===== src/rtl/pipe_skid_stage_if.sv =====
// Handshake bundle for pipe_skid_stage: upstream valid/ready/data in,
// downstream valid/ready/data out. The slave modport is the stage's view,
// and the master modport is the view of whatever drives and drains it.
interface pipe_skid_stage_if #(
    parameter int DATA_WIDTH = 96
);
    logic                  in_valid;
    logic                  in_ready;
    logic [DATA_WIDTH-1:0] in_data;
    logic                  out_valid;
    logic                  out_ready;
    logic [DATA_WIDTH-1:0] out_data;

    modport slave (
        input  in_valid,
        input  in_data,
        input  out_ready,
        output in_ready,
        output out_valid,
        output out_data
    );

    modport master (
        output in_valid,
        output in_data,
        output out_ready,
        input  in_ready,
        input  out_valid,
        input  out_data
    );
endinterface


===== src/rtl/pipe_skid_stage.sv =====
// pipe_skid_stage: elastic valid/ready register between pipeline stages.
// A main/skid register pair lets in_ready come straight from a flop, so
// downstream back-pressure never reaches upstream combinationally.
// Flush discards every held entry and reloads storage with BUBBLE_VALUE.
// Optional feature macro: PIPE_SKID_STATS_EN adds stall and flush counters.
module pipe_skid_stage #(
    parameter int                    DATA_WIDTH   = 96,
    parameter logic [DATA_WIDTH-1:0] BUBBLE_VALUE = '0,
    parameter int                    CNT_WIDTH    = 32
) (
    input  logic                 clk,
    input  logic                 rst,
    input  logic                 flush,
    pipe_skid_stage_if.slave     bus,
    output logic [1:0]           occupancy
`ifdef PIPE_SKID_STATS_EN
    ,
    output logic [CNT_WIDTH-1:0] stall_cycles,
    output logic [CNT_WIDTH-1:0] flushed_entries
`endif
);

    localparam logic [1:0] ST_EMPTY = 2'd0;
    localparam logic [1:0] ST_ONE   = 2'd1;
    localparam logic [1:0] ST_FULL  = 2'd2;

    logic [1:0]            state_q, state_d;
    logic [DATA_WIDTH-1:0] main_q, main_d;
    logic [DATA_WIDTH-1:0] skid_q, skid_d;
    logic                  in_ready_q;
    logic                  out_valid_q;
    logic                  in_fire;
    logic                  out_fire;

    assign in_fire       = bus.in_valid & in_ready_q;
    assign out_fire      = out_valid_q & bus.out_ready;
    assign bus.in_ready  = in_ready_q;
    assign bus.out_valid = out_valid_q;
    assign bus.out_data  = main_q;

    // Next state and storage contents; flush overrides every normal move.
    always_comb begin
        state_d = state_q;
        main_d  = main_q;
        skid_d  = skid_q;
        if (flush) begin
            state_d = ST_EMPTY;
            main_d  = BUBBLE_VALUE;
            skid_d  = BUBBLE_VALUE;
        end else begin
            case (state_q)
                ST_EMPTY: begin
                    if (in_fire) begin
                        state_d = ST_ONE;
                        main_d  = bus.in_data;
                    end
                end
                ST_ONE: begin
                    if (in_fire && !out_fire) begin
                        state_d = ST_FULL;
                        skid_d  = bus.in_data;
                    end else if (out_fire && !in_fire) begin
                        state_d = ST_EMPTY;
                        main_d  = BUBBLE_VALUE;
                    end else if (in_fire && out_fire) begin
                        main_d  = bus.in_data;
                    end
                end
                ST_FULL: begin
                    // in_ready is low here, so only the drain side can move.
                    if (out_fire) begin
                        state_d = ST_ONE;
                        main_d  = skid_q;
                        skid_d  = BUBBLE_VALUE;
                    end
                end
                default: begin
                    state_d = ST_EMPTY;
                    main_d  = BUBBLE_VALUE;
                    skid_d  = BUBBLE_VALUE;
                end
            endcase
        end
    end

    // State, storage and the registered handshake outputs.
    always_ff @(posedge clk) begin
        if (rst) begin
            state_q     <= ST_EMPTY;
            main_q      <= BUBBLE_VALUE;
            skid_q      <= BUBBLE_VALUE;
            in_ready_q  <= 1'b1;
            out_valid_q <= 1'b0;
        end else begin
            state_q     <= state_d;
            main_q      <= main_d;
            skid_q      <= skid_d;
            in_ready_q  <= (state_d != ST_FULL);
            out_valid_q <= (state_d != ST_EMPTY);
        end
    end

    // Occupancy decode from the current state.
    always_comb begin
        case (state_q)
            ST_ONE:  occupancy = 2'd1;
            ST_FULL: occupancy = 2'd2;
            default: occupancy = 2'd0;
        endcase
    end

`ifdef PIPE_SKID_STATS_EN
    logic [CNT_WIDTH-1:0] stall_q;
    logic [CNT_WIDTH-1:0] flushed_q;
    logic [1:0]           flush_drop;

    function automatic logic [CNT_WIDTH-1:0] sat_add(
        input logic [CNT_WIDTH-1:0] a,
        input logic [1:0]           inc
    );
        logic [CNT_WIDTH:0] sum;
        sum = {1'b0, a} + {{(CNT_WIDTH - 1){1'b0}}, inc};
        return sum[CNT_WIDTH] ? {CNT_WIDTH{1'b1}} : sum[CNT_WIDTH-1:0];
    endfunction

    // An entry leaving downstream in the flush cycle was delivered, not dropped.
    assign flush_drop = occupancy - {1'b0, out_fire};

    // Saturating statistics; only reset clears them, flush does not.
    always_ff @(posedge clk) begin
        if (rst) begin
            stall_q   <= '0;
            flushed_q <= '0;
        end else begin
            if (bus.in_valid && !in_ready_q) begin
                stall_q <= sat_add(stall_q, 2'd1);
            end
            if (flush) begin
                flushed_q <= sat_add(flushed_q, flush_drop);
            end
        end
    end

    assign stall_cycles    = stall_q;
    assign flushed_entries = flushed_q;
`else
    logic unused_cnt_width;
    assign unused_cnt_width = (CNT_WIDTH > 0);
`endif

endmodule

===== src/flat_wrapper.sv =====
// flat-port wrapper written by rule: the top's interface ports become plain ports
module pipe_skid_stage_flat 
#(
    parameter int                    DATA_WIDTH   = 96,
    parameter logic [DATA_WIDTH-1:0] BUBBLE_VALUE = '0,
    parameter int                    CNT_WIDTH    = 32
)
  (clk, rst, flush, occupancy, bus_in_valid, bus_in_data, bus_out_ready, bus_in_ready, bus_out_valid, bus_out_data);
  pipe_skid_stage_if #(.DATA_WIDTH(DATA_WIDTH)) bus_i ();
  input  logic clk;
  input  logic rst;
  input  logic flush;
  output logic [1:0] occupancy;
  input wire logic [$bits(bus_i.in_valid)-1:0] bus_in_valid;
  input wire logic [$bits(bus_i.in_data)-1:0] bus_in_data;
  input wire logic [$bits(bus_i.out_ready)-1:0] bus_out_ready;
  output wire logic [$bits(bus_i.in_ready)-1:0] bus_in_ready;
  output wire logic [$bits(bus_i.out_valid)-1:0] bus_out_valid;
  output wire logic [$bits(bus_i.out_data)-1:0] bus_out_data;
  assign bus_i.in_valid = bus_in_valid;
  assign bus_i.in_data = bus_in_data;
  assign bus_i.out_ready = bus_out_ready;
  assign bus_in_ready = bus_i.in_ready;
  assign bus_out_valid = bus_i.out_valid;
  assign bus_out_data = bus_i.out_data;
  pipe_skid_stage #(.DATA_WIDTH(DATA_WIDTH), .BUBBLE_VALUE(BUBBLE_VALUE), .CNT_WIDTH(CNT_WIDTH)) u_core (.clk(clk), .rst(rst), .flush(flush), .bus(bus_i), .occupancy(occupancy));
endmodule

===== config.mk =====
export PLATFORM = ihp-sg13g2
export DESIGN_NAME = pipe_skid_stage_flat
export DESIGN_NICKNAME = d
export VERILOG_FILES = /design/src/rtl/pipe_skid_stage_if.sv /design/src/rtl/pipe_skid_stage.sv /design/src/flat_wrapper.sv
export SDC_FILE = /design/constraint.sdc
export NUM_CORES = 1
export LEC_CHECK = 0
export BUFFER_PORTS_ARGS = -buffer_cell sg13g2_buf_2
export CAP_MARGIN = 20
export CORE_UTILIZATION = 45
export CTS_CLUSTER_SIZE = 4
export DETAILED_ROUTE_END_ITERATION = 8
export PLACE_DENSITY = 0.67
export SLEW_MARGIN = 10
export SYNTH_ARGS = -nofsm -noshare
export SYNTH_HDL_FRONTEND = slang
export SYNTH_SLANG_ARGS = --single-unit

===== constraint.sdc =====
create_clock -name clk -period 2.76 [get_ports clk]
set_input_delay 0.276 -clock clk [delete_from_list [all_inputs] [get_ports clk]]
set_output_delay 0.276 -clock clk [all_outputs]
set_load 0.05 [all_outputs]

==> metrics.yaml, run 1 <==
run_status:
  status: "finished, violations left"
  failed_checks: "fanout limit"
final_layout:
  nets: 1743
  stdcell_area_um2: 24660
  diodes: 0
  area_growth_pct: 21.85
  layout-drive-gt1-share_pct: 15.94
  layout_common_cells: "nor3_1, buf_2, dfrbpq_1, tiehi, a221oi_1"
  layout_commonest_cell: "nor3_1"
timing:
  slew_viol_final: 0
  drv_fanout: 1
  fin_skew_ns: 0.006036
  hold_viol_final: 0
  whs_ns: 0.1839
  timing.final.crit_share_pct: 68.27
  setup_tns_ns: 0
  setup_violations: 0
  max_freq_ghz: 0.5307
  rsz0062_at_grt: "false"
  fin_ws_ns: 0.8759
  post-route-min-period_ns: 1.884
  tightest_slew_ns: 0.4450
  max_slew_margin_pct: 82.25
die:
  tap_cells: 0
  die_w_um: 247.1
  die_h_um: 247.1
  std_cell_rows: 55
  start_util_pct: 45.99
  core_area_um2: 44010
  boundaryPins: 201
  dieArea_um2: 61040
clock_network:
  cts_made_buffers: 49
  cts_buffer_depth: 3
  cts-root-buf: "buf_8"
  path_clk_slew_ns: 0.03
  htree_levels: 5
  cts_sinks: 196
  clk_latency_ns: 0.37
  hold_buffers: 0
  cts_tree: "built"
  cts_resized: 0
  cts_post_setup_buffers_inserted: 0
synthesis:
  syn_area_um2: 20240
  syn_inst: 1142
  synth_comb_area_leader: "simple AND/OR/NAND/NOR gates"
  synth_compound_area_share_pct: 14.39
  synth_flop_cell: "dfrbpq_1"
  ys_seq_area_share_pct: 47.44
  avgSynthCellArea_um2: 17.72
  synthMuxAreaShare_pct: 8.607
  synth_xor_area_share_pct: 0
  yosys_warnings: 1
  synth-simple-area-share_pct: 17.92
  ys_ff_latch: 196
  synth.distinct_cells: 25
global_route:
  grt_max_degree: 17
  first_global_vias: 10590
  grt_use_total_pct: 9.760
  gr-total-overflow: 0
  grt_pass1_wl_um: 71030
  grt_antenna_before_repair: 0
route:
  drt-vias-per-instance: 6.096
  antenna_left: 0
  firstDrtPassIters: 5
  drtIter0Drc: 624
  vias: 10020
  avgRoutedWirePerCell_um: 27.47
  drc: 0
  finalWirelength_um: 45170
pwr:
  vdd_drop_max_mv: 3.321
  powerDensity_nw_per_um2: 293.7
  p_leak_nw: 1340
worst_setup_path:
  endpoint_kind: "flip-flop"
  required_ns: 2.98
  rr_worst_depth: 7
  r2r_slack_ns: 0.88
  path_class: "reg -> reg"
  critPathMaxFanout: 8
  start_kind: "flip-flop"
  r2r-start: "u_core.state_q[1]$_SDFF_PP0_"
  arrival_ns: 2.10
  reg2reg_to: "u_core.bus.out_data[3]$_SDFFE_PP0P_"
place:
  dp_slack_ns: 0.8068
  io_buffers: 200
  globalplace.congestion: 0.5267
  dp_hpwl_um: 35670
  dpl_cell_area_um2: 23130
min_path:
  hold_end: "u_core.bus.out_data[13]$_SDFFE_PP0P_"
  holdPathStages: 3
  worstHoldStart: "bus_in_data[13]"
  hp-class: "in -> reg"
job:
  drv_cap: 0
==> per-layer routing <==
metal	vias up	part of all wire, %	wire length, um	global-route usage (%)
Metal5	-	0	0	0
Metal4	0	2.9	1331	0.1708
Metal3	255	46	20720	15.88
Metal2	4565	51	23120	23.79
Metal1	5202	-	-	-
==> sequential cells by signal, summed over array words and instances (netlist names) <==
signal                flops
u_core.bus.out_valid      1
u_core.bus.in_ready       1
u_core.skid_q            96
u_core.bus.out_data      96
u_core.state_q            2
==> Yosys cell counts, types with 3 or more instances <==
master | count | area, um2
a21oi_1 | 5 | 45.36
a221oi_1 | 192 | 2787
and2_1 | 101 | 916.3
buf_1 | 58 | 420.9
buf_16 | 3 | 136.1
buf_2 | 46 | 417.3
buf_4 | 8 | 116.1
buf_8 | 30 | 707.6
dfrbpq_1 | 196 | 9602
inv_1 | 99 | 538.9
mux2_1 | 96 | 1742
nor2_1 | 3 | 21.77
nor3_1 | 288 | 2613
o21ai_1 | 3 | 27.22
==> stage by stage <==
stage,std cells,util (%),power (mW)
6_report,1644,56.03,7.242
5_1_grt,1644,56.03,7.469
4_1_cts,1644,56.03,7.272
3_5_place_dp,1591,52.57,4.661
3_3_place_gp,1591,52.57,4.654
2_1_floorplan,1337,-,4.478
==> power by group <==
| part | internal, mW | switching (mW) |
|---|---|---|
| Sequential | 3.94 | 0.0273 |
| Combinational | 0.222 | 0.443 |
| Clock | 1.73 | 0.885 |
| Total | 5.89 | 1.35 |
==> area by class of cell <==
cell class | instances | area, um2
repair buffers | 399 | 3279
flip-flops and latches | 196 | 9602
fillers | 2435 | 19350
inverters | 100 | 549.8
multi-input cells | 700 | 8281
tie cells | 196 | 1422
clock inverters | 4 | 21.77
clock buffers | 49 | 1504
==> worst max-delay path by stage <==
stage                                         from                             endpoint  depth (start not counted)  slack, ns
floorplan           u_core.bus.in_ready$_SDFF_PP1_       u_core.skid_q[10]$_SDFFE_PP0P_                          8       1.51
global placement                      bus_in_valid  u_core.bus.out_data[3]$_SDFFE_PP0P_                          8       0.88
detailed placement                    bus_in_valid  u_core.bus.out_data[3]$_SDFFE_PP0P_                          8       0.81
CTS                   u_core.state_q[1]$_SDFF_PP0_  u_core.bus.out_data[3]$_SDFFE_PP0P_                          7       0.86
global route          u_core.state_q[1]$_SDFF_PP0_  u_core.bus.out_data[3]$_SDFFE_PP0P_                          7       0.70
finish                u_core.state_q[1]$_SDFF_PP0_  u_core.bus.out_data[3]$_SDFFE_PP0P_                          7       0.88
==> worst max-delay path: stages (launching register included) <==
cell      delay [ns]
dfrbpq_1        0.21
buf_1           0.16
a21oi_1         0.39
buf_2           0.26
buf_1           0.21
buf_1           0.20
a221oi_1        0.12
a221oi_1        0.18
==> cell families after synthesis <==
family,Yosys count
muxes,96
and+or+nand+nor,400
buffers and inverters,245
AOI/OAI and AO/OA,204
DFF,196
other,1
Power figures use the tool's default switching activity.
==> run 2: changes to the inputs <==
--- a/config.mk
+++ b/config.mk
@@ -10,7 +10,7 @@
 export CORE_UTILIZATION = 45
 export CTS_CLUSTER_SIZE = 4
 export DETAILED_ROUTE_END_ITERATION = 8
-export PLACE_DENSITY = 0.67
+export PLACE_DENSITY = 0.69
 export SLEW_MARGIN = 10
 export SYNTH_ARGS = -nofsm -noshare
 export SYNTH_HDL_FRONTEND = slang
==> constraint.sdc (replaced) <==
create_clock -name clk -period 1.6 [get_ports clk]
set_input_delay 0.16 -clock clk [delete_from_list [all_inputs] [get_ports clk]]
set_output_delay 0.16 -clock clk [all_outputs]
set_load 0.05 [all_outputs]
==> run 2 against run 1 <==
  * The run still ends with fanout limit unresolved
  * Critical path depth shrank 1
  * Non-clock buffer count grew 43
  * Routed wire length grew 2.0%
  * Clock skew grew 0.0016 ns
  * Die area is the same
  * Combinational power grew 79%
  * Sequential cell count is the same
  * Final cell count grew 2.6%
  * Sequential share of layout area shrank 0.82 points
  * Sequential power grew 72%
  * Utilization grew 1.2 points
==> metrics.yaml, run 2 (synthesis results as in run 1) <==
final_layout:
  diodes: 0  # unchanged
  layout_common_cells: "nor3_1, buf_2, tiehi"  # was nor3_1, buf_2, dfrbpq_1, tiehi, a221oi_1
  layout-drive-gt1-share_pct: 17.96  # was 15.94%
  final_util_pct: 57.25  # was 56.03%
  num-fill-cells: 2412  # was 2435
  nets: 1786  # was 1743
  layout_commonest_cell: "nor3_1"  # unchanged
  area_growth_pct: 24.48  # was 21.85%
place:
  globalplace.congestion: 0.5292  # was 0.5267
  io_buffers: 200  # unchanged
  dp_hpwl_um: 36650  # was 35670 um
timing:
  max_freq_ghz: 0.6748
  max_slew_margin_pct: 88.59  # was 82.25%
  post-route-min-period_ns: 1.482
  hold_viol_final: 0  # unchanged
  drv_fanout: 1  # unchanged
  slew_viol_final: 0  # unchanged
  timing.final.crit_share_pct: 92.63
  tightest_slew_ns: 0.2861  # was 0.4450 ns
  fin_skew_ns: 0.007682  # was 0.006036 ns
  setup_violations: 0  # unchanged
pwr:
  seq_power_share_pct: 54.6  # was 54.8%
  swShare_pct: 18.71  # about the same
  switchingPower_mw: 2.345  # was 1.355 mW
  power_mw: 12.53  # was 7.242 mW
  vdd_drop_max_mv: 8.747  # was 3.321 mV
  combPwrFrac_pct: 9.5  # was 9.2%
  powerDensity_nw_per_um2: 497.5  # was 293.7 nW/um2
  p_clk_share_pct: 35.9  # was 36.0%
  p_int_mw: 10.19  # was 5.886 mW
  p_leak_nw: 1315  # was 1340 nW
global_route:
  first_global_vias: 10640  # was 10590
  grt_antenna_before_repair: 0  # unchanged
  grt_max_degree: 17  # unchanged
  grt_use_total_pct: 9.872  # was 9.760%
  gr-total-overflow: 0  # unchanged
  grt_pass1_wl_um: 71680  # was 71030 um
die:
  core_area_um2: 44010  # unchanged
  die_h_um: 247.1  # unchanged
  start_util_pct: 45.99  # unchanged
  std_cell_rows: 55  # unchanged
  tap_cells: 0  # unchanged
  boundaryPins: 201  # unchanged
  die_w_um: 247.1  # unchanged
  dieArea_um2: 61040  # unchanged
route:
  drtIter0Drc: 670  # was 624
  wl_metal4_um: 1405  # was 1331 um
  antenna_left: 0  # unchanged
  finalWirelength_um: 46060  # was 45170 um
  drc: 0  # unchanged
  vias: 10040  # was 10020
  wl_metal3_um: 20830  # was 20720 um
  avgRoutedWirePerCell_um: 27.30  # was 27.47 um
  drt-metal2-wl_um: 23830  # was 23120 um
  firstDrtPassIters: 5  # unchanged
  drt-vias-per-instance: 5.953  # was 6.096
worst_setup_path:
  crit_family: "buffers and inverters"  # unchanged
  r2r_slack_ns: 0.17  # was 0.88 ns
  arrival_ns: 1.32  # was 2.10 ns
  required_ns: 1.44  # was 2.98 ns
  max_stage_delay_ns: 0.19  # was 0.39 ns
  critPathMaxFanout: 8  # unchanged
  rr_worst_depth: 7  # unchanged
  endpoint_kind: "primary output"  # was flip-flop
  start_kind: "flip-flop"  # unchanged
  crit_buf_inv: 5  # was 4
  path_depth: 6  # was 7
  path_class: "reg -> out"  # was reg -> reg
  cp_slowest_cell: "dfrbpq_1"  # was a21oi_1
  path_common_cell: "buf_4"  # was buf_1
  timing.critical_path.cells: "buf_2 -> nand2b_2 -> inv_4 -> buf_4 -> buf_4 -> buf_4"  # was buf_1 -> a21oi_1 -> buf_2 -> buf_1 -> buf_1 -> a221oi_1 -> a221oi_1
clock_network:
  htree_levels: 5  # unchanged
  hold_buffers: 0  # unchanged
  path_clk_slew_ns: 0.03  # about the same
  cts_made_buffers: 49  # unchanged
  cts_tree: "built"  # unchanged
  clk_latency_ns: 0.37  # about the same
  cts_sinks: 196  # unchanged
  cts-root-buf: "buf_8"  # unchanged
  cts_buffer_depth: 3  # unchanged
run_status:
  status: "finished, violations left"  # unchanged
  failed_checks: "fanout limit"  # unchanged
job:
  drv_cap: 0  # unchanged
min_path:
  hp-class: "in -> reg"  # unchanged
  holdPathStages: 3  # unchanged
## run 2: worst paths after layout
path                                             from                                   end
setup reg to reg       u_core.bus.in_ready$_SDFF_PP1_  u_core.bus.out_data[10]$_SDFFE_PP0P_
hold / removal                        bus_in_data[14]  u_core.bus.out_data[14]$_SDFFE_PP0P_
setup / recovery         u_core.state_q[0]$_SDFF_PP0_                          occupancy[1]
hold reg to reg   u_core.bus.out_data[1]$_SDFFE_PP0P_   u_core.bus.out_data[1]$_SDFFE_PP0P_
## run 2: repair_timing
item / in CTS / in global routing
endpoints found under the setup margin: 2 / 2
setup buffers: 0 / 1
gates resized for setup: 6 / 4
## run 2: cell type report
cell class,count,area [um2],area share (%)
sequential,196,9604,38.12
multi-input combinational,700,8286,32.89
timing repair buffer,442,3805,15.10
clock buffer,49,1504,5.970
tie,196,1422,5.646
inverter,100,549.8,2.182
clock inverter,4,21.77,0.08642
## run 2: worst reg2reg max path, stage by stage, from the launching register on
cell and delay, ns:
dfrbpq_1 0.20, nand2_2 0.11, a21oi_1 0.13, buf_2 0.14, buf_1 0.18, buf_1 0.22
a221oi_1 0.12, a221oi_1 0.18
## run 2: metal layers
metal / vias to the layer above / part of all wire, % / GRT usage (%)
Metal5: - / 0 / 0
Metal4: 0 / 3.1 / 0.07830
Metal3: 258 / 45 / 16.16
Metal2: 4498 / 52 / 24.04
Metal1: 5286 / - / -
## run 2: stage by stage
step           TNS [ns]  instance area, um2  hold WS, ns  setup WS (ns)  instances
2_1_floorplan         0               21650       0.3517         0.3521       1337
3_3_place_gp          0               23630       0.3606         0.1959       1633
3_5_place_dp          0               23630       0.3610         0.1507       1633
4_1_cts               0               25170      0.02341        0.01926       1686
5_1_grt        -0.01408               25190      0.01838       -0.01408       1687
6_report              0               25190      0.06041         0.1180       1687
## run 2: power by group through the flow
stage	sequential, mW	combinational [mW]	clock [mW]
4_1_cts	6.84	1.19	4.58
3_3_place_gp	6.90	1.17	0
6_report	6.84	1.19	4.50
5_1_grt	6.84	1.30	4.79
2_1_floorplan	7.09	0.630	0
3_5_place_dp	6.90	1.18	0
==> run 3: changes to the inputs <==
--- a/config.mk
+++ b/config.mk
@@ -7,10 +7,10 @@
 export LEC_CHECK = 0
 export BUFFER_PORTS_ARGS = -buffer_cell sg13g2_buf_2
 export CAP_MARGIN = 20
-export CORE_UTILIZATION = 45
+export CORE_UTILIZATION = 55
 export CTS_CLUSTER_SIZE = 4
 export DETAILED_ROUTE_END_ITERATION = 8
-export PLACE_DENSITY = 0.69
+export PLACE_DENSITY = 0.79
 export SLEW_MARGIN = 10
 export SYNTH_ARGS = -nofsm -noshare
 export SYNTH_HDL_FRONTEND = slang
==> constraint.sdc (replaced) <==
create_clock -name clk -period 1.82 [get_ports clk]
set_input_delay 0.182 -clock clk [delete_from_list [all_inputs] [get_ports clk]]
set_output_delay 0.182 -clock clk [all_outputs]
set_load 0.05 [all_outputs]
==> run 3 against run 2 <==
  * The flow still finishes with violations (fanout limit)
  * Sequential power is 12% lower
  * Clock skew is 0.0014 ns higher
  * Die area is 16% lower
  * Final area is 1.1% lower
  * Count of clock-buffer cells in the layout stayed put
  * Final cell count is 1.1% lower
  * Critical path depth is 1 lower
  * Sequential cell count stayed put
  * Non-clock buffer count is 18 lower
  * Critical endpoint is now occupancy[0]
==> metrics.yaml, run 3 (synthesis results as in run 1) <==
route:
  drt-vias-per-instance: 6.187  # was 5.953
  vias: 10330  # was 10040
  firstDrtPassIters: 5  # unchanged
  drc: 0  # unchanged
  avgRoutedWirePerCell_um: 27.48  # was 27.30 um
  finalWirelength_um: 45870  # was 46060 um
  antenna_left: 0  # unchanged
  drtIter0Drc: 850  # was 670
timing:
  max_freq_ghz: 0.6073
  tightest_slew_ns: 0.3700  # was 0.2861 ns
  slew_viol_final: 0  # unchanged
  post-route-min-period_ns: 1.647
  setup_tns_ns: 0  # unchanged
  fin_ws_ns: 0.1734  # was 0.1180 ns
  hold_viol_final: 0  # unchanged
  fin_skew_ns: 0.009061  # was 0.007682 ns
  timing.final.crit_share_pct: 90.47
  max_slew_margin_pct: 85.24  # was 88.59%
  setup_violations: 0  # unchanged
  drv_fanout: 1  # unchanged
  rsz0062_at_grt: "false"
  whs_ns: 0.09128  # was 0.06041 ns
clock_network:
  cts_made_buffers: 49  # unchanged
  htree_levels: 5  # unchanged
  cts_buffer_depth: 3  # unchanged
  cts_tree: "built"  # unchanged
  path_clk_slew_ns: 0.03  # about the same
  hold_buffers: 0  # unchanged
  cts_sinks: 196  # unchanged
  cts-root-buf: "buf_8"  # unchanged
  clk_latency_ns: 0.38  # was 0.37 ns
  cts_resized: 0  # was 6
  cts_post_setup_buffers_inserted: 0  # unchanged
final_layout:
  layout_commonest_cell: "nor3_1"  # unchanged
  final_util_pct: 68.86  # was 57.25%
  layout-drive-gt1-share_pct: 16.60  # was 17.96%
  diodes: 0  # unchanged
  multi_input_area_um2: 8281  # was 8286 um2
  stdcell_area_um2: 24920  # was 25190 um2
  seq_area_um2: 9602  # was 9604 um2
  area_growth_pct: 23.16  # was 24.48%
  nets: 1768  # was 1786
  instances_no_fill: 1669  # was 1687
  layout_common_cells: "nor3_1, buf_2, buf_1"  # was nor3_1, buf_2, tiehi
  num-fill-cells: 1725  # was 2412
place:
  globalplace.congestion: 0.5523  # was 0.5292
  dp_hpwl_um: 35900  # was 36650 um
  dp_slack_ns: 0.2625  # was 0.1507 ns
  dpl_cell_area_um2: 23400  # was 23630 um2
  dp.cells: 1616  # was 1633
  io_buffers: 200  # unchanged
worst_setup_path:
  endpoint_kind: "primary output"  # unchanged
  required_ns: 1.64  # was 1.44 ns
  start_kind: "flip-flop"  # unchanged
  critPathMaxFanout: 8  # unchanged
  arrival_ns: 1.46  # was 1.32 ns
  path_class: "reg -> out"  # unchanged
die:
  tap_cells: 0  # unchanged
  core_area_um2: 36200  # was 44010 um2
  boundaryPins: 201  # unchanged
  start_util_pct: 55.91  # was 45.99%
  dieArea_um2: 51450  # was 61040 um2
  die_h_um: 226.8  # was 247.1 um
  std_cell_rows: 50  # was 55
  die_w_um: 226.8  # was 247.1 um
pwr:
  powerDensity_nw_per_um2: 440.6  # was 497.5 nW/um2
  vdd_drop_max_mv: 13.12  # was 8.747 mV
  p_leak_nw: 858.5  # was 1315 nW
  power_mw: 10.98  # was 12.53 mW
run_status:
  status: "finished, violations left"  # unchanged
  failed_checks: "fanout limit"  # unchanged
min_path:
  hp-class: "in -> reg"  # unchanged
global_route:
  gr-total-overflow: 0  # unchanged
  grt_antenna_before_repair: 0  # unchanged
  grt_pass1_wl_um: 71940  # was 71680 um
  grt_max_degree: 17  # unchanged
  first_global_vias: 10500  # was 10640
  grt_use_total_pct: 11.77  # was 9.872%
job:
  drv_cap: 0  # unchanged
run 3: cell count changes in the layout (fill, tap and decap cells not counted), sizes merged:
cell / delta
buf: -18
run 3: area by class of cell:
| class | count | area share [%] |
|---|---|---|
| sequential | 196 | 38.52 |
| multi-input combinational | 700 | 33.22 |
| timing repair buffer | 424 | 14.22 |
| clock buffer | 49 | 6.035 |
| tie | 196 | 5.707 |
| inverter | 100 | 2.206 |
| clock inverter | 4 | 0.08736 |
run 3: metal layers:
| metal | track usage (%) | wire (um) |
|---|---|---|
| Metal2 | 29.93 | 24190 |
| Metal3 | 17.90 | 19590 |
| Metal4 | 0.5438 | 2091 |
| Metal5 | 0 | 3 |
run 3: power breakdown:
group / internal (mW) / total [mW] / switching [mW]
Sequential: 5.97 / 6.02 / 0.0421
Clock: 2.61 / 3.92 / 1.31
Combinational: 0.352 / 1.04 / 0.688
Total: 8.94 / 11.0 / 2.04
run 3: critical path, stage by stage (launching register included):
cell and delay [ns]:
dfrbpq_1 0.22, nand2b_1 0.27, buf_1 0.20, buf_1 0.18, inv_1 0.06, buf_2 0.15
run 3: final timing paths:
check	depth (start not counted)	from	to	slack, ns
worst min register to register	2	u_core.bus.out_data[71]$_SDFFE_PP0P_	u_core.bus.out_data[71]$_SDFFE_PP0P_	0.36
worst max-delay path	5	u_core.state_q[1]$_SDFF_PP0_	occupancy[0]	0.17
worst min-delay path	3	bus_in_data[89]	u_core.bus.out_data[89]$_SDFFE_PP0P_	0.09
worst max register to register	7	u_core.bus.out_valid$_SDFF_PP0_	u_core.bus.out_data[37]$_SDFFE_PP0P_	0.28
